$ cat config.mk
export PLATFORM = ihp-sg13g2
export DESIGN_NAME = instr_fetch_unit
export DESIGN_NICKNAME = d
export VERILOG_FILES = /design/src/rtl/instr_fetch_unit_pkg.sv /design/src/rtl/instr_fetch_unit_fetch_buffer.sv /design/src/rtl/instr_fetch_unit.sv
export SDC_FILE = /design/constraint.sdc
export NUM_CORES = 1
export LEC_CHECK = 0
export ABC_AREA = 1
export BUFFER_PORTS_ARGS = -buffer_cell sg13g2_buf_4
export CAP_MARGIN = 20
export CORE_UTILIZATION = 45
export DETAILED_ROUTE_END_ITERATION = 8
export GPL_ROUTABILITY_DRIVEN = 1
export PLACE_DENSITY = 0.7
export SYNTH_ARGS = -nofsm -noshare
export SYNTH_HDL_FRONTEND = slang
export SYNTH_SLANG_ARGS = --single-unit
$ cat constraint.sdc
create_clock -name clk -period 1.9 [get_ports clk]
set_input_delay 0.095 -clock clk [delete_from_list [all_inputs] [get_ports clk]]
set_output_delay 0.095 -clock clk [all_outputs]
set_load 0.1 [all_outputs]
$ cat src/rtl/instr_fetch_unit_pkg.sv
// Shared definitions for the instruction fetch unit: word widths, FSM encodings, opcodes.
package instr_fetch_unit_pkg;

  localparam int unsigned ADDR_W_DEFAULT = 16;
  localparam int unsigned INSTR_W        = 16;
  localparam int unsigned BUF_DEPTH_MAX  = 2;

  localparam logic [3:0] OPC_HALT = 4'b1111;

  localparam logic [0:0] ST_RUN    = 1'b0;
  localparam logic [0:0] ST_HALTED = 1'b1;

endpackage

$ cat src/rtl/instr_fetch_unit_fetch_buffer.sv
// Two-entry shift-style FIFO; entry 0 is always the head, so the head holds its last value when empty.
module instr_fetch_unit_fetch_buffer #(
  parameter int unsigned WIDTH = 32
) (
  input  logic             clk,
  input  logic             rst_n,
  input  logic             push_i,
  input  logic             pop_i,
  input  logic             flush_i,
  input  logic [WIDTH-1:0] data_i,
  output logic [WIDTH-1:0] head_o,
  output logic             valid_o,
  output logic [1:0]       count_o
);

  logic [WIDTH-1:0] e0_q, e0_d, e1_q, e1_d;
  logic [1:0]       cnt_q, cnt_d;
  logic             valid_q, valid_d;
  logic             pop_eff;

  always_comb begin
    e0_d    = e0_q;
    e1_d    = e1_q;
    cnt_d   = cnt_q;
    pop_eff = pop_i && (cnt_q != 2'd0);
    if (flush_i) begin
      cnt_d = 2'd0;
    end else if (push_i && pop_eff) begin
      if (cnt_q == 2'd2) begin
        e0_d = e1_q;
        e1_d = data_i;
      end else begin
        e0_d = data_i;
      end
    end else if (push_i) begin
      if (cnt_q == 2'd0) begin
        e0_d  = data_i;
        cnt_d = 2'd1;
      end else if (cnt_q == 2'd1) begin
        e1_d  = data_i;
        cnt_d = 2'd2;
      end
    end else if (pop_eff) begin
      if (cnt_q == 2'd2) e0_d = e1_q;
      cnt_d = cnt_q - 2'd1;
    end
    valid_d = (cnt_d != 2'd0);
  end

  always_ff @(posedge clk or negedge rst_n) begin
    if (!rst_n) begin
      e0_q    <= '0;
      e1_q    <= '0;
      cnt_q   <= 2'd0;
      valid_q <= 1'b0;
    end else begin
      e0_q    <= e0_d;
      e1_q    <= e1_d;
      cnt_q   <= cnt_d;
      valid_q <= valid_d;
    end
  end

  assign head_o  = e0_q;
  assign valid_o = valid_q;
  assign count_o = cnt_q;

endmodule

$ cat src/rtl/instr_fetch_unit.sv
// Fetch stage: owns the PC, issues single-outstanding imem reads, buffers words for decode,
// and handles redirect/halt from decode.
module instr_fetch_unit
  import instr_fetch_unit_pkg::*;
#(
  parameter int unsigned          ADDR_W    = ADDR_W_DEFAULT,
  parameter logic [ADDR_W-1:0]    RESET_PC  = '0,
  parameter int unsigned          BUF_DEPTH = BUF_DEPTH_MAX
) (
  input  logic               clk,
  input  logic               rst_n,
  output logic               imem_req,
  output logic [ADDR_W-1:0]  imem_addr,
  input  logic               imem_ack,
  input  logic [INSTR_W-1:0] imem_rdata,
  output logic               instr_valid,
  input  logic               instr_ready,
  output logic [INSTR_W-1:0] instr_out,
  output logic [ADDR_W-1:0]  pc_out,
  input  logic               redirect_valid,
  input  logic [ADDR_W-1:0]  redirect_pc,
  input  logic               halt_in,
  output logic               halted
);

  localparam int unsigned ENTRY_W = ADDR_W + INSTR_W;

  logic [0:0]        state_q, state_d;
  logic [ADDR_W-1:0] fetch_pc_q, fetch_pc_d;
  logic [ADDR_W-1:0] addr_q, addr_d;
  logic              req_q, req_d;
  logic              drop_q, drop_d;
  logic              halted_q, halted_d;

  logic               buf_push, buf_pop, buf_flush, buf_valid;
  logic [1:0]         buf_count, count_next;
  logic [ENTRY_W-1:0] buf_head;
  logic               acked, redirect_take, halt_take, issue;

  // Next-state: redirect outranks halt, which outranks pushing the acked word.
  always_comb begin
    state_d    = state_q;
    fetch_pc_d = fetch_pc_q;
    addr_d     = addr_q;
    req_d      = req_q;
    drop_d     = drop_q;
    buf_push   = 1'b0;
    buf_flush  = 1'b0;
    issue      = 1'b0;

    buf_pop       = buf_valid && instr_ready;
    acked         = req_q && imem_ack;
    redirect_take = (state_q == ST_RUN) && redirect_valid;
    halt_take     = (state_q == ST_RUN) && !redirect_valid && halt_in && buf_valid && instr_ready;

    if (acked) begin
      drop_d = 1'b0;
      if (!drop_q && (state_q == ST_RUN) && !redirect_take && !halt_take) buf_push = 1'b1;
    end

    if (redirect_take) begin
      buf_flush  = 1'b1;
      fetch_pc_d = redirect_pc;
      if (req_q && !imem_ack) drop_d = 1'b1;
    end else if (halt_take) begin
      buf_flush = 1'b1;
      state_d   = ST_HALTED;
    end

    count_next = buf_flush ? 2'd0 : (buf_count + 2'(buf_push) - 2'(buf_pop));

    if ((state_q == ST_RUN) && !redirect_take && !halt_take && (!req_q || imem_ack) &&
        (count_next < 2'(BUF_DEPTH))) begin
      issue = 1'b1;
    end

    // A request is held until acked; no retraction even across a redirect.
    if (!req_q || acked) req_d = issue;
    if (issue) begin
      addr_d     = fetch_pc_q;
      fetch_pc_d = fetch_pc_q + ADDR_W'(1);
    end

    halted_d = (state_d == ST_HALTED);
  end

  always_ff @(posedge clk or negedge rst_n) begin
    if (!rst_n) begin
      state_q    <= ST_RUN;
      fetch_pc_q <= RESET_PC;
      addr_q     <= RESET_PC;
      req_q      <= 1'b0;
      drop_q     <= 1'b0;
      halted_q   <= 1'b0;
    end else begin
      state_q    <= state_d;
      fetch_pc_q <= fetch_pc_d;
      addr_q     <= addr_d;
      req_q      <= req_d;
      drop_q     <= drop_d;
      halted_q   <= halted_d;
    end
  end

  instr_fetch_unit_fetch_buffer #(
    .WIDTH (ENTRY_W)
  ) u_fetch_buffer (
    .clk     (clk),
    .rst_n   (rst_n),
    .push_i  (buf_push),
    .pop_i   (buf_pop),
    .flush_i (buf_flush),
    .data_i  ({addr_q, imem_rdata}),
    .head_o  (buf_head),
    .valid_o (buf_valid),
    .count_o (buf_count)
  );

  assign imem_req    = req_q;
  assign imem_addr   = addr_q;
  assign instr_valid = buf_valid;
  assign pc_out      = buf_head[ENTRY_W-1 -: ADDR_W];
  assign instr_out   = buf_head[INSTR_W-1:0];
  assign halted      = halted_q;

endmodule

# Word-level counts from Yosys, hierarchy flattened
# Cells that the tools add are included.
dict set report op_classes {
  addsub 4
  magnitude_cmp 1
  n_reduce_logical 36
  n_mux 30
  bitwise 3
  eq_ne 5
}
# cell count
set op_table {}
lappend op_table {{$mux W32} 11}
lappend op_table {{$mux W16} 2}
lappend op_table {{$logic_and A1 B1 Y1} 17}
lappend op_table {{$add A16 B1 Y16 const B} 1}
lappend op_table {{$mux W2} 7}
lappend op_table {{$mux W1} 10}
lappend op_table {{$reduce_bool A2 Y1} 5}
lappend op_table {{$logic_not A1 Y1} 6}
lappend op_table {{$reduce_bool A3 Y1} 2}
lappend op_table {{$reduce_and A5 Y1} 1}
lappend op_table {{$reduce_and A4 Y1} 1}
lappend op_table {{$ne A3 B3 Y1 const B} 1}
lappend op_table {{$not A1 Y1} 3}
lappend op_table {{$add A2 B1 Y2} 1}
lappend op_table {{$eq A2 B1 Y1 const B} 1}
lappend op_table {{$eq A2 B2 Y1 const B} 1}
lappend op_table {{$logic_not A2 Y1} 1}
lappend op_table {{$logic_or A1 B1 Y1} 2}
lappend op_table {{$lt A2 B2 Y1 const B} 1}
lappend op_table {{$ne A2 B1 Y1 const B} 1}
lappend op_table {{$ne A2 B2 Y1 const B} 1}
lappend op_table {{$reduce_and A2 Y1} 1}
lappend op_table {{$sub A2 B1 Y2} 1}
lappend op_table {{$sub A2 B1 Y2 const B} 1}
dict set report totals {
  output_inout_bits 51
  input_bits 38
  word_cells 88
  regBits 102
}

# Depth between registers and ports, before layout
# Gate-level depths: netlist (run 1).
dict set report logic_depth {
  depth_word 16
  depth_mapped 12
}

# Hierarchy
# From an unflattened synthesis (run 1), not the netlist that was laid out.
dict set report unflattened {
  hier_cells 546
  area_unflattened_um2 8770.5
}
# mod cells_each instances area_per_inst_um2
set modules_own_cells {}
lappend modules_own_cells {instr_fetch_unit_fetch_buffer 346 1 5626.5}
lappend modules_own_cells {instr_fetch_unit 200 1 3144.1}

# Least setup slack after synthesis (run 1)
# OpenSTA, ideal clock, no wires.
dict set report synth_timing {
  kind {flip-flop to flip-flop}
  start {register req_q (netlist: imem_req)}
  end {register addr_q[11] (netlist: imem_addr[11])}
  path_slack_ns 0.204
  required_ns 1.772
  setup_time_ns 0.128
  t_arrival_ns 1.568
  path_stages_with_launch 12
  path_buffers 3
  period_less_slack_ns 1.696
  cell_sequence {dfrbpq_1 > inv_1 > nor3_1 > nor2b_1 > o21ai_1 > xnor2_1 > nand2_1 > buf_2 > buf_2 > buf_2 > nand2_1 > o21ai_1}
}
dict set report synth_between {
  elab_chain_len 8
}
# element line
set synth_rtl {}
lappend synth_rtl {{start, declared} instr_fetch_unit.sv:31} ;# logic req_q, req_d;
lappend synth_rtl {{start signal, assigned} instr_fetch_unit.sv:99} ;# req_q <= req_d;
lappend synth_rtl {{$logic_and A1 B1 Y1} instr_fetch_unit.sv:52} ;# acked = req_q && imem_ack;
lappend synth_rtl {{$mux W1} instr_fetch_unit.sv:56} ;# if (acked) begin
lappend synth_rtl {{$add A2 B1 Y2} instr_fetch_unit.sv:70} ;# count_next = buf_flush ? 2'd0 : (buf_count + 2'(buf_push) - 2'(buf_pop));
lappend synth_rtl {{$sub A2 B1 Y2} instr_fetch_unit.sv:70}
lappend synth_rtl {{$mux W2} instr_fetch_unit.sv:70}
lappend synth_rtl {{$lt A2 B2 Y1} instr_fetch_unit.sv:73} ;# (count_next < 2'(BUF_DEPTH))) begin
lappend synth_rtl {{$logic_and A1 B1 Y1 (*)} instr_fetch_unit.sv:72} ;# if ((state_q == ST_RUN) && !redirect_take && !halt_take && (!req_q || imem_ack) &&
lappend synth_rtl {{$mux W1 (*)} instr_fetch_unit.sv:72}
lappend synth_rtl {{end signal, assigned} instr_fetch_unit.sv:98} ;# addr_q <= addr_d;
lappend synth_rtl {{end, declared} instr_fetch_unit.sv:30} ;# logic [ADDR_W-1:0] addr_q, addr_d;
# Every way passes the cells marked *; elsewhere a longest branch is shown, timed or not.
# A chain may end at the register's enable or synchronous reset.

# Worst setup path in the final report (run 1)
dict set report layout_timing {
  start {register req_q (netlist: imem_req)}
  end {register fetch_pc_q[15]}
}
dict set report layout_between {
  elab_chain_len 9
}
# element line
set layout_rtl {}
lappend layout_rtl {{$logic_and A1 B1 Y1} instr_fetch_unit.sv:52}
lappend layout_rtl {{$mux W1} instr_fetch_unit.sv:56}
lappend layout_rtl {{$add A2 B1 Y2} instr_fetch_unit.sv:70}
lappend layout_rtl {{$sub A2 B1 Y2} instr_fetch_unit.sv:70}
lappend layout_rtl {{$mux W2} instr_fetch_unit.sv:70}
lappend layout_rtl {{$lt A2 B2 Y1} instr_fetch_unit.sv:73}
lappend layout_rtl {{$logic_and A1 B1 Y1 (*)} instr_fetch_unit.sv:72}
lappend layout_rtl {{$mux W1 (*)} instr_fetch_unit.sv:72}
lappend layout_rtl {{$mux W16 / $reduce_bool A2 Y1 (equally long branches)} --}
lappend layout_rtl {{end signal, assigned} instr_fetch_unit.sv:97} ;# fetch_pc_q <= fetch_pc_d;
lappend layout_rtl {{end, declared} instr_fetch_unit.sv:29} ;# logic [ADDR_W-1:0] fetch_pc_q, fetch_pc_d;
# Marks and branches as above.

==> key figures, run 1 <==
Clock network
  • Clock latency at the later pin of the worst-skew pair: 0.34 ns
  • Clock root buffer: sg13g2_buf_4
  • TritonCTS clock tree: done
  • Count of clock tree sinks: 102
  • Number of levels in the clock H-tree: 4
  • CTS clk-pin slew, worst paths: approximately 0.040 ns
  • CTS buffer count: 17
  • Clock Tree Buf Depth: 2

Floorplanning
  • Starting utilization of the core area: between 40% and 50%
  • Die extent in y: around 170 um
  • Cell Rows: 35
  • Die boundary width: between 150 and 200 um
  • Full die area: 0.02967 mm2
  • Area inside the core boundary: 0.01810 mm2
  • Well Taps: 0
  • I/O pin cnt: 89

Placement
  • Placed Cells incl. Taps: between 600 and 700
  • Dpl hpwl: 12,280 um
  • Count of input and output buffers: 88
  • Last weighted congestion value of the routability-driven placer: 0.5034
  • Placement Setup Slack: 0.2340 ns

Pwr
  • Max rail drop VDD: ~0.011 V
  • Share of power burned in combinational logic: 15.1%
  • Power density over cell area: 462.0 mW/mm2
  • Relative contribution of the clock network to total power: a little under a quarter
  • Internal power: 3964 uW
  • Leak Pwr: about 0.53 uW
  • Total power draw: 5064 uW
  • Switch share: between 20% and 30%
  • Share of power burned in registers: 61.7%
  • Switching power of the nets: 1099 uW

Worst setup path
  • Maximum fanout along the worst path: 8
  • Type of destination of the critical path: flip-flop
  • Kind of cell with the highest combined delay on the critical path: simple AND/OR/NAND/NOR gates
  • Worst reg2reg setup slack: 0.21 ns
  • Cells traversed along the worst timing path: inv_1 -> nor3_1 -> nor2b_1 -> o21ai_1 -> xnor2_1 -> nand2_1 -> buf_1 -> buf_1 -> nor2_1 -> a21oi_1 -> nand2b_2 -> nand2_1
  • Crit-path max cell delay: 0.24 ns
  • Kind of start point of the critical path: flip-flop
  • Critical path data arrival time: 1.91 ns
  • Type of the worst setup path: flip-flop to flip-flop
  • Slowest CP cell: sg13g2_nor2b_1
  • CP Buf/Inv Count: 3
  • Required time worst endpoint: about 2.1 ns

Drt
  • Top sig layer: Metal4
  • Average wire length per cell after detail routing: 22.22 um
  • Routed length on Metal4: 262 um
  • Count of nets left with antenna violations after detail routing: 0
  • Routed wire length: 15,690 um
  • Detail Route Metal3 WL: between 7000 and 8000 um
  • DR DRC count: 0
  • Detail-routed via count per cell: 5.680
  • Drt pass-1 iters: 4
  • Sum of routed wire segments on Metal2: 8190 um
  • DR vias: 4,010
  • Number of design-rule violations left by the first detailed-router iteration: 232

STA
  • Number of hold violations in the final report: 0
  • Largest clock skew in the final design: 0.002856 ns
  • Final Worst Setup Slack: 0.2138 ns
  • Achievable frequency: 593.1 MHz
  • Final total negative setup slack: 0 ns
  • Unrepaired setup endpoints after global routing: no
  • Worst slew slack as a fraction of its limit: 88.09%
  • Minimum clock period after layout: around 1.7 ns
  • Least-Margin Pin Slew: 0.2985 ns
  • Setup violators final: 0
  • Period utilisation layout: 88.75%
  • Number of max-fanout violations in the final report: 1
  • Number of slew-limit violations in the final report: 0

Global routing
  • Global router's overall resource usage: 7.432%
  • Global-route wire length before repair: 25,580 um
  • Overflow left after global routing: 0
  • Largest net degree at the start of global routing: 17
  • Antenna violations before repair: 0
  • Via count of the first global-routing pass: 4,179

Yosys
  • Number of warnings printed during yosys synthesis: 1
  • Unique cell type count in the Yosys netlist: 27
  • Number of instances in the synthesized netlist: 526
  • Post-Syn Area: 0.008477 mm2
  • Avg Inst Size Synth: around 16 um2
  • Post-Syn Nets: 564
  • Total of flip-flops plus latches after synthesis: 102
  • Sequential share of the synthesized area: 58.95%

Cells and area
  • Syn-to-layout area delta: 29.28%
  • Fraction of layout cells with a size suffix above 1: roughly 18%
  • Most common library cell in the layout ignoring fill and taps: sg13g2_dfrbpq_1
  • Leading cell types in the layout, fill and taps excluded: sg13g2_dfrbpq_1, sg13g2_buf_4, sg13g2_a21oi_1
  • Final-stage net count: approximately 740
  • Number of inserted diodes: 0
  • Utilization after layout: 60.55%
  • Non-filler instance count after layout: 706

Status
  • Status: complete, but fails checks
  • Failing checks: fanout limit

Flow run
  • Maximum capacitance violations: 0

Hold path
  • Worst min path class: input port to flip-flop
==> power groups by stage <==
stage	Clock, uW	Combinational, uW	Sequential, uW
2_1_floorplan	0	149	3480
3_3_place_gp	0	717	3150
3_5_place_dp	0	728	3160
4_1_cts	1200	768	3130
5_1_grt	1280	807	3140
6_report	1180	763	3130
==> sequential cells by signal, summed over array words and instances, names as in the netlist <==
register                cells
imem_addr                  16
imem_req                    1
u_fetch_buffer.head_o      32
fetch_pc_q                 16
u_fetch_buffer.count_o      2
u_fetch_buffer.valid_o      1
drop_q                      1
halted                      1
u_fetch_buffer.e1_q        32
==> kinds of logic (layout without fill, tap and decap cells) <==
| kind of cell | after synthesis | after routing | synth area share, % |
|---|---|---|---|
| AO/OA/AOI/OAI | 155 | 155 | 17.01 |
| XOR/XNOR | 8 | 8 | 1.370 |
| buffers and inverters | 87 | 267 | 6.571 |
| flip-flops | 102 | 102 | 58.95 |
| AND/OR/NAND/NOR | 174 | 174 | 16.10 |
==> final cells by class <==
class	count	area (um2)
Inverter	57	313.9
Sequential cell	102	4997
Multi-Input combinational cell	337	2923
Clock buffer	17	391.9
Clock inverter	10	54.43
Timing Repair Buffer	183	2279
Fill cell	942	7140
==> path summary, 6_finish.rpt <==
check	cells past startpoint	endpoint	start
worst max-delay path	12	fetch_pc_q[15]$_DFFE_PN0P_	imem_req$_DFFE_PN0P_
worst min-delay path	4	fetch_pc_q[4]$_DFFE_PN0P_	redirect_pc[4]
worst max register to register	12	fetch_pc_q[15]$_DFFE_PN0P_	imem_req$_DFFE_PN0P_
worst min register to register	2	fetch_pc_q[14]$_DFFE_PN0P_	fetch_pc_q[14]$_DFFE_PN0P_
max in group asynchronous	5	u_fetch_buffer.head_o[31]$_DFFE_PN0P_	rst_n
min in group asynchronous	2	imem_addr[8]$_DFFE_PN0P_	rst_n
==> per-layer routing <==
metal | global-route usage [%] | vias up
Metal4 | 0 | 0
Metal2 | 18.13 | 1817
Metal5 | 0 | -
Metal3 | 12.19 | 46
Metal1 | - | 2147
==> per-stage QoR <==
step | instance area, um2 | hold WS (ns)
3_5_place_dp | 10020 | 0.2570
3_3_place_gp | 10020 | 0.2553
4_1_cts | 10960 | 0.01898
5_1_grt | 10960 | 0.006846
2_1_floorplan | 8477 | 0.1665
6_report | 10960 | 0.03471
==> what timing repair did <==
| action | 4_1_cts | 5_1_grt |
|---|---|---|
| hold buffers | 30 | 0 |
| setup buffers | 0 | 0 |
| gates resized for setup | 0 | 0 |
| endpoints found under the hold margin | 31 | 0 |
==> tightest hold or removal path, delay by kind of cell <==
family                 cells  cell delay, ns
AOI/OAI and AO/OA          3            0.19
buffers and inverters      1            0.06
==> cell usage after synthesis <==
library cell	count	area [um2]
sg13g2_nor3_2	4	65.32
sg13g2_a221oi_1	1	14.52
sg13g2_nand2b_1	2	18.14
sg13g2_nor2_2	1	10.89
sg13g2_inv_2	2	14.52
sg13g2_nand2b_2	1	14.52
sg13g2_nand3_1	9	81.65
sg13g2_buf_2	5	45.36
sg13g2_nand3b_1	1	12.70
sg13g2_xor2_1	2	29.03
sg13g2_xnor2_1	6	87.09
sg13g2_nand2_2	3	32.66
sg13g2_a22oi_1	5	54.24
sg13g2_o21ai_1	61	553.4
sg13g2_nand2_1	65	471.7
sg13g2_nor2b_1	4	36.29
sg13g2_nor4_1	1	10.89
sg13g2_nand4_1	1	10.89
sg13g2_a21oi_1	82	743.9
sg13g2_a21o_1	6	76.20
sg13g2_nor2_1	80	580.6
sg13g2_nor3_1	1	9.072
sg13g2_inv_1	55	299.4
sg13g2_buf_1	24	174.2
sg13g2_dfrbpq_1	102	4997
sg13g2_buf_8	1	23.59
sg13g2_or2_1	1	9.072
No activity file was read; power rests on OpenSTA's default activity.
==> run 2: changes to the inputs <==
--- a/config.mk
+++ b/config.mk
@@ -14,4 +14,5 @@
 export PLACE_DENSITY = 0.7
 export SYNTH_ARGS = -nofsm -noshare
 export SYNTH_HDL_FRONTEND = slang
+export SYNTH_HIERARCHICAL = 1
 export SYNTH_SLANG_ARGS = --single-unit
==> run 2 against run 1 <==
Compared with the run above: the run still ends with fanout limit unresolved; routed wire length rose by 4.8%; clock power rose by 61%; total power rose by 98%; area after synthesis rose by 3.5%; critical path type unchanged; largest power group unchanged.
==> key figures, run 2 <==
Status
  • Status: complete, but fails checks
  • Failing checks: fanout limit

STA
  • Minimum clock period after layout: 1.686 ns (-0.0003590 ns)
  • Largest clock skew in the final design: 0.008434 ns (+0.005579 ns)
  • Setup violators final: 0 (unchanged)
  • Final total negative setup slack: 0 ns (unchanged)
  • Period utilisation layout: 88.73% (about the same)
  • Worst slew slack as a fraction of its limit: 86.63% (-1.5 points)
  • Final Worst Setup Slack: 0.2142 ns (+0.0003590 ns)
  • Least-Margin Pin Slew: 0.3352 ns (+0.03665 ns)
  • Number of max-fanout violations in the final report: 1 (unchanged)
  • Final hold slack: 0.01755 ns (-0.01716 ns)
  • Unrepaired setup endpoints after global routing: no
  • Number of slew-limit violations in the final report: 0 (unchanged)
  • Achievable frequency: 593.2 MHz (about the same)
  • Number of hold violations in the final report: 0 (unchanged)

Pwr
  • Power density over cell area: 878.5 mW/mm2 (+90%)
  • Leak Pwr: 0.5569 uW (+6.0%)
  • Max rail drop VDD: 0.01685 V (+51%)

Drt
  • Routed wire length: 16,440 um (+4.8%)
  • DR vias: 4,154 (+3.6%)
  • DR DRC count: 0 (unchanged)
  • Average wire length per cell after detail routing: 22.86 um (+2.9%)
  • Count of nets left with antenna violations after detail routing: 0 (unchanged)
  • Detail-routed via count per cell: 5.777 (+1.7%)
  • Drt pass-1 iters: 4 (unchanged)
  • Number of design-rule violations left by the first detailed-router iteration: 146 (-37%)

Worst setup path
  • Required time worst endpoint: 2.07 ns (-0.05 ns)
  • Path length in cells of the critical path: 14 (+2)
  • First element of the critical path: u_fetch_buffer/valid_o$_DFF_PN0_
  • Worst reg2reg setup slack: 0.21 ns (about the same)
  • Worst reg2reg path endpoint: fetch_pc_q[12]$_DFFE_PN0P_
  • Maximum fanout along the worst path: 8 (unchanged)
  • CP Buf/Inv Count: 4 (+1)
  • Critical path data arrival time: 1.86 ns (-0.05 ns)
  • Crit-path max cell delay: 0.18 ns (-0.06 ns)
  • Cells traversed along the worst timing path: nand2_1 -> inv_1 -> a21oi_1 -> nand2_1 -> inv_1 -> nand3_1 -> nand3_1 -> nand2b_1 -> nor2_2 -> buf_2 -> nor2_2 -> buf_1 -> o21ai_1 -> nand2_1
  • R2r worst-path depth: 14 (+2)
  • Type of the worst setup path: flip-flop to flip-flop
  • End point of the critical path: fetch_pc_q[12]$_DFFE_PN0P_
  • Type of destination of the critical path: flip-flop
  • Most Frequent Cell on Critical Path: sg13g2_nand2_1
  • Slowest CP cell: sg13g2_dfrbpq_1
  • Startpoint of the lowest-slack register-to-register path: u_fetch_buffer/valid_o$_DFF_PN0_
  • Kind of cell with the highest combined delay on the critical path: simple AND/OR/NAND/NOR gates
  • Kind of start point of the critical path: flip-flop

Cells and area
  • Fraction of layout cells with a size suffix above 1: 18.50% (+0.93 points)
  • Count of fill cells added during filler insertion: 985 (+4.6%)
  • Final-stage net count: 749 (+1.8%)
  • Syn-to-layout area delta: 30.10%
  • Non-filler instance count after layout: 719 (+1.8%)
  • Most common library cell in the layout ignoring fill and taps: sg13g2_nand2_1
  • Area occupied by registers: 0.004997 mm2 (unchanged)
  • Area of combinational cells with multiple inputs: 0.003291 mm2 (+13%)
  • Leading cell types in the layout, fill and taps excluded: sg13g2_nand2_1, sg13g2_dfrbpq_1, sg13g2_buf_4
  • Number of inserted diodes: 0 (unchanged)
  • Post-layout instance area: 0.01141 mm2 (+4.1%)

Global routing
  • Overflow left after global routing: 0 (unchanged)
  • Global-route track usage on Metal4: 0% (unchanged)
  • Antenna violations before repair: 0 (unchanged)
  • Via count of the first global-routing pass: 4,216 (+0.89%)
  • Metal2 GRT Util: 18.69% (+0.56 points)
  • Metal3 track demand over resource: 12.19% (about the same)
  • Largest net degree at the start of global routing: 17 (unchanged)
  • Global router's overall resource usage: 7.541% (+0.11 points)
  • Grt peak-use layer: Metal2
  • Global-route wire length before repair: 26,980 um (+5.5%)

Yosys
  • Sequential share of the synthesized area: 56.97% (-2.0 points)
  • Total of flip-flops plus latches after synthesis: 102 (unchanged)
  • List of most frequent post-synthesis cells: sg13g2_nand2_1, sg13g2_dfrbpq_1, sg13g2_o21ai_1
  • Most area-hungry cell type in the Yosys netlist: sg13g2_dfrbpq_1
  • Number of instances in the synthesized netlist: 546 (+3.8%)
  • Unique cell type count in the Yosys netlist: 23 (-15%)
  • Top flip-flop cell by instance count after synthesis: sg13g2_dfrbpq_1
  • Synth top area share: 56.97% (-2.0 points)
  • Post-Syn Area: 0.008771 mm2 (+3.5%)
  • Cell with the most instances after synthesis: sg13g2_nand2_1
  • Leading post-synthesis cells by cell area: sg13g2_dfrbpq_1, sg13g2_nand2_1, sg13g2_o21ai_1
  • Post-Syn Nets: 584 (+3.5%)
  • Number of warnings printed during yosys synthesis: 4 (+3)
  • Avg Inst Size Synth: 16.06 um2 (-0.32%)

Floorplanning
  • Area inside the core boundary: 0.01894 mm2 (+4.7%)
  • Starting utilization of the core area: 46.30% (-0.53 points)
  • Full die area: 0.03049 mm2 (+2.8%)
  • Die boundary width: 174.6 um (+1.4%)
  • Well Taps: 0 (unchanged)
  • I/O pin cnt: 89 (unchanged)
  • Cell Rows: 36 (+2.9%)
  • Die extent in y: 174.6 um (+1.4%)

Hold path
  • HP Start: redirect_pc[14]
  • Worst min path class: input port to flip-flop

Clock network
  • Clock latency at the later pin of the worst-skew pair: 0.29 ns (-0.05 ns)
  • TritonCTS clock tree: done
  • Number of levels in the clock H-tree: 4 (unchanged)
  • Clock Tree Buf Depth: 2 (unchanged)
  • Count of clock tree sinks: 102 (unchanged)
  • CTS clk-pin slew, worst paths: 0.03 ns (about the same)
  • Number of post-CTS setup repair buffers: 0 (unchanged)
  • Clock root buffer: sg13g2_buf_8
  • CTS buffer count: 17 (unchanged)

Placement
  • Last weighted congestion value of the routability-driven placer: 0.5083 (+0.97%)
  • Dpl hpwl: 13,010 um (+6.0%)
  • Placement Setup Slack: 0.2061 ns (-0.02788 ns)
  • Count of input and output buffers: 88 (unchanged)
  • Placed Cells incl. Taps: 674 (+3.9%)
  • Placed inst area: 0.01030 mm2 (+2.8%)

Flow run
  • Maximum capacitance violations: 0 (unchanged)
## run 2: changes by cell type after synthesis, sizes merged, moves of 24 or more
cell / previous run / this run
nand2: 68 / 131
a21oi: 82 / 22
nor2: 81 / 25
nand3: 9 / 46
nand2b: 3 / 36
o21ai: 61 / 87
inv: 57 / 33
## run 2: metal layers
layer / routed length, um / share of wire (%)
Metal5: 0 / 0
Metal2: 8616 / 52
Metal4: 242 / 1.5
Metal3: 7580 / 46
## run 2: repair_timing
item | CTS | global route
hold buffers | 18 | 0
hold endpoints to repair | 20 | 0
resized for setup | 0 | 5
endpoints found under the setup margin | 0 | 9
## run 2: logic make-up after synthesis
kind of cell | share of synthesized area, %
buffers and inverters | 5.544
DFF | 56.97
and+or+nand+nor | 23.03
xor gates and xnor gates | 1.158
AOI/OAI and AO/OA | 13.30
## run 2: worst min path at each step
stage                                            end  cells after the start
after floorplan                 imem_req$_DFFE_PN0P_                      1
after global placement              drop_q$_DFF_PN0_                      2
after detailed placement        imem_req$_DFFE_PN0P_                      2
after CTS                 fetch_pc_q[11]$_DFFE_PN0P_                      3
after global routing      fetch_pc_q[10]$_DFFE_PN0P_                      3
final                     fetch_pc_q[14]$_DFFE_PN0P_                      3
## run 2: power breakdown
group	switching [uW]	internal (uW)
clock	626	1280
sequential	416	4170
combinational	2460	1070
total	3500	6520
## run 2: layout make-up
class	instances	share of cell area, %
clock buffers	17	6.567
clock inverters	10	0.4770
inverters	33	1.670
multi-input cells	380	28.84
flip-flops and latches	102	43.79
repair buffers	177	18.65
## run 2: worst register-to-register path: cells and delay by family, from the launching register on
family | cells | stage delay [ns]
compound gates | 2 | 0.26
flops | 1 | 0.18
buf+inv | 4 | 0.51
simple gates | 8 | 0.62
## run 2: metrics by stage
| stage | power, uW | utilization [%] |
|---|---|---|
| finish | 10020 | 60.24 |
| global route | 10480 | 60.24 |
| CTS | 10090 | 60.18 |
| detailed placement | 8141 | 54.39 |
| global placement | 8070 | 54.39 |
| floorplan | 7087 | - |
==> run 3: changes to the inputs <==
--- a/config.mk
+++ b/config.mk
@@ -5,13 +5,12 @@
 export SDC_FILE = /design/constraint.sdc
 export NUM_CORES = 1
 export LEC_CHECK = 0
-export ABC_AREA = 1
 export BUFFER_PORTS_ARGS = -buffer_cell sg13g2_buf_4
 export CAP_MARGIN = 20
 export CORE_UTILIZATION = 45
 export DETAILED_ROUTE_END_ITERATION = 8
 export GPL_ROUTABILITY_DRIVEN = 1
-export PLACE_DENSITY = 0.7
+export PLACE_DENSITY = 0.69
 export SYNTH_ARGS = -nofsm -noshare
 export SYNTH_HDL_FRONTEND = slang
 export SYNTH_HIERARCHICAL = 1
==> run 3 against run 2 <==
Compared with the run above: the flow still finishes with violations (fanout limit); setup slack better by 0.067 ns; via count fell by 16%; sequential share of layout area decreased by 0.48 points; count of clock-buffer cells in the layout is the same; core utilization shrank 1.8 points.
==> key figures, run 3 <==
Cells and area
  • Number of inserted diodes: 0 (unchanged)
  • Utilization after layout: 58.46% (-1.8 points)
  • Fraction of layout cells with a size suffix above 1: 21.33% (+2.8 points)
  • Final-stage net count: 602 (-20%)
  • Most common library cell in the layout ignoring fill and taps: sg13g2_mux2_1
  • Leading cell types in the layout, fill and taps excluded: sg13g2_mux2_1, sg13g2_dfrbpq_1, sg13g2_buf_4
  • Post-layout instance area: 0.01154 mm2 (+1.1%)
  • Syn-to-layout area delta: 28.21%

Yosys
  • Synth top area share: 55.53% (-1.4 points)
  • Number of warnings printed during yosys synthesis: 4 (unchanged)
  • Avg Inst Size Synth: 22.67 um2 (+41%)
  • Unique cell type count in the Yosys netlist: 31 (+35%)
  • Post-Syn Nets: 435 (-26%)
  • Most area-hungry cell type in the Yosys netlist: sg13g2_dfrbpq_1
  • Cell with the most instances after synthesis: sg13g2_mux2_1
  • Top flip-flop cell by instance count after synthesis: sg13g2_dfrbpq_1
  • Number of instances in the synthesized netlist: 397 (-27%)
  • Sequential share of the synthesized area: 55.53% (-1.4 points)
  • Total of flip-flops plus latches after synthesis: 102 (unchanged)
  • Leading post-synthesis cells by cell area: sg13g2_dfrbpq_1, sg13g2_mux2_1, sg13g2_buf_8
  • Post-Syn Area: 0.008999 mm2 (+2.6%)
  • List of most frequent post-synthesis cells: sg13g2_mux2_1, sg13g2_dfrbpq_1, sg13g2_nand2_1

Worst setup path
  • Critical path data arrival time: 1.79 ns (-0.07 ns)
  • Crit-path max cell delay: 0.36 ns (+0.18 ns)
  • Maximum fanout along the worst path: 7 (-1)
  • First element of the critical path: redirect_valid
  • Required time worst endpoint: 2.07 ns (about the same)
  • R2r worst-path depth: 8 (-6)
  • Worst reg2reg setup slack: 0.31 ns (+0.10 ns)
  • Startpoint of the lowest-slack register-to-register path: halted$_DFFE_PN0P_
  • End point of the critical path: u_fetch_buffer/head_o[16]$_DFFE_PN0P_
  • Cells traversed along the worst timing path: dlygate4sd3_1 -> buf_4 -> nor2_1 -> nand2_1 -> nor2_1 -> o21ai_1 -> a21oi_2 -> buf_1 -> buf_1 -> mux2_1
  • Type of destination of the critical path: flip-flop
  • Worst reg2reg path endpoint: u_fetch_buffer/head_o[16]$_DFFE_PN0P_
  • Type of the worst setup path: input port to flip-flop
  • Kind of start point of the critical path: input port
  • Slowest CP cell: sg13g2_dlygate4sd3_1

Clock network
  • CTS buffer count: 17 (unchanged)
  • TritonCTS clock tree: done
  • Clock Tree Buf Depth: 2 (unchanged)
  • Clock latency at the later pin of the worst-skew pair: 0.30 ns (about the same)
  • Count of clock tree sinks: 102 (unchanged)
  • CTS clk-pin slew, worst paths: 0.03 ns (about the same)
  • Clock root buffer: sg13g2_buf_8
  • Number of post-CTS setup repair buffers: 0 (unchanged)
  • Number of levels in the clock H-tree: 4 (unchanged)

STA
  • Number of max-fanout violations in the final report: 1 (unchanged)
  • Unrepaired setup endpoints after global routing: no
  • Worst slew slack as a fraction of its limit: 85.62% (-1.0 points)
  • Minimum clock period after layout: 1.619 ns (-0.06655 ns)
  • Final hold slack: 0.01222 ns (-0.005329 ns)
  • Final total negative setup slack: 0 ns (unchanged)
  • Number of slew-limit violations in the final report: 0 (unchanged)
  • Setup violators final: 0 (unchanged)
  • Least-Margin Pin Slew: 0.3607 ns (+0.02551 ns)
  • Final Worst Setup Slack: 0.2807 ns (+0.06655 ns)
  • Period utilisation layout: 85.23% (-3.5 points)
  • Number of hold violations in the final report: 0 (unchanged)
  • Largest clock skew in the final design: 0.01200 ns (+0.003565 ns)
  • Achievable frequency: 617.6 MHz (+4.1%)

Pwr
  • Internal power: 4275 uW (-34%)
  • Leak Pwr: 0.6160 uW (+11%)
  • Switch share: 14.07% (-21 points)
  • Max rail drop VDD: 0.01123 V (-33%)
  • Share of power burned in registers: 58.9% (+13 points)
  • Relative contribution of the clock network to total power: 38.1% (+19 points)
  • Switching power of the nets: 699.8 uW (-80%)
  • Power density over cell area: 431.2 mW/mm2 (-51%)
  • Share of power burned in combinational logic: 3.0% (-32 points)

Placement
  • Placed inst area: 0.01031 mm2 (about the same)
  • Placement Setup Slack: 0.3177 ns (+0.1116 ns)
  • Dpl hpwl: 11,950 um (-8.2%)
  • Last weighted congestion value of the routability-driven placer: 0.4967 (-2.3%)
  • Count of input and output buffers: 88 (unchanged)

Floorplanning
  • Cell Rows: 37 (+2.8%)
  • I/O pin cnt: 89 (unchanged)
  • Full die area: 0.03112 mm2 (+2.1%)
  • Area inside the core boundary: 0.01974 mm2 (+4.2%)
  • Starting utilization of the core area: 45.60% (-0.71 points)
  • Die extent in y: 176.4 um (+1.0%)
  • Well Taps: 0 (unchanged)
  • Die boundary width: 176.4 um (+1.0%)

Drt
  • DR DRC count: 0 (unchanged)
  • Count of nets left with antenna violations after detail routing: 0 (unchanged)
  • Detail-routed via count per cell: 6.128 (+6.1%)
  • Number of design-rule violations left by the first detailed-router iteration: 203 (+39%)
  • DR vias: 3,505 (-16%)
  • Routed wire length: 15,650 um (-4.8%)
  • Average wire length per cell after detail routing: 27.37 um (+20%)
  • Drt pass-1 iters: 4 (unchanged)

Global routing
  • Overflow left after global routing: 0 (unchanged)
  • Largest net degree at the start of global routing: 17 (unchanged)
  • Antenna violations before repair: 0 (unchanged)
  • Global-route wire length before repair: 25,490 um (-5.5%)
  • Via count of the first global-routing pass: 3,822 (-9.3%)
  • Global router's overall resource usage: 7.112% (-0.43 points)

Status
  • Failing checks: fanout limit
  • Status: complete, but fails checks

Flow run
  • Maximum capacitance violations: 0 (unchanged)

Hold path
  • Worst min path class: input port to flip-flop
## run 3: changes by cell type after synthesis, sizes merged, moves of 6 or more
| cell | previous run | this run |
|---|---|---|
| nand3 | 46 | 10 |
| nor4 | 0 | 10 |
| o21ai | 87 | 7 |
| nand2b | 36 | 11 |
| nand4 | 2 | 17 |
| buf | 31 | 22 |
| a21oi | 22 | 15 |
| nand2 | 131 | 19 |
| inv | 33 | 11 |
| nand3b | 1 | 10 |
| xnor2 | 6 | 0 |
| mux2 | 0 | 112 |
| nor2 | 25 | 14 |
## run 3: cell type report
type / count / area, um2
Timing Repair Buffer: 170 / 2128
Clock inverter: 10 / 54.43
Fill cell: 966 / 8199
Multi-Input combinational cell: 262 / 3549
Inverter: 11 / 59.88
Clock buffer: 17 / 749.3
Sequential cell: 102 / 4997
## run 3: power by group through the flow
stage / clock network [uW] / logic [uW] / registers (uW)
after floorplan: 0 / 27.6 / 2950
after global placement: 0 / 113 / 2950
after detailed placement: 0 / 116 / 2960
after CTS: 1930 / 149 / 2930
after global routing: 2010 / 164 / 2930
final: 1900 / 150 / 2930
## run 3: cell families (layout without fill, tap and decap cells)
logic type / count (synthesis) / count (layout) / share of synthesized area (%)
AOI/OAI and AO/OA: 42 / 42 / 5.016
buffers and inverters: 33 / 208 / 5.041
DFF: 102 / 102 / 55.53
muxes: 112 / 112 / 22.76
and+or+nand+nor: 108 / 108 / 11.65
## run 3: metal layers
metal / vias up / track usage (%) / wire, um
Metal3: 29 / 11.63 / 7363
Metal4: 0 / 0 / 123
Metal2: 1606 / 17.41 / 8165
Metal1: 1870 / - / -
Metal5: - / 0 / 0
## run 3: critical path, delay by kind of cell
kind | cells | cell delay [ns]
AOI/OAI and AO/OA | 2 | 0.34
buffers and inverters | 4 | 0.77
and+or+nand+nor | 3 | 0.39
muxes | 1 | 0.19
## run 3: timing repair
action,4_1_cts,5_1_grt
hold endpoints to repair,25,1
hold buffers,25,1
gates resized for setup,0,0
## run 3: per-stage QoR
step / instances / total power (uW)
finish: 572 / 4975
global route: 572 / 5100
CTS: 571 / 5005
detailed placement: 519 / 3072
global placement: 519 / 3068
floorplan: 397 / 2980
## run 3: worst min path at each step
stage / from / to / cells past startpoint / slack (ns)
floorplan: imem_ack / drop_q$_DFF_PN0_ / 1 / 0.17
global placement: imem_ack / drop_q$_DFF_PN0_ / 2 / 0.26
detailed placement: imem_ack / drop_q$_DFF_PN0_ / 2 / 0.26
CTS: redirect_pc[10] / fetch_pc_q[10]$_DFFE_PN0P_ / 3 / 0.004
global route: redirect_pc[3] / fetch_pc_q[3]$_DFFE_PN0P_ / 3 / 0.02
finish: redirect_pc[10] / fetch_pc_q[10]$_DFFE_PN0P_ / 3 / 0.01
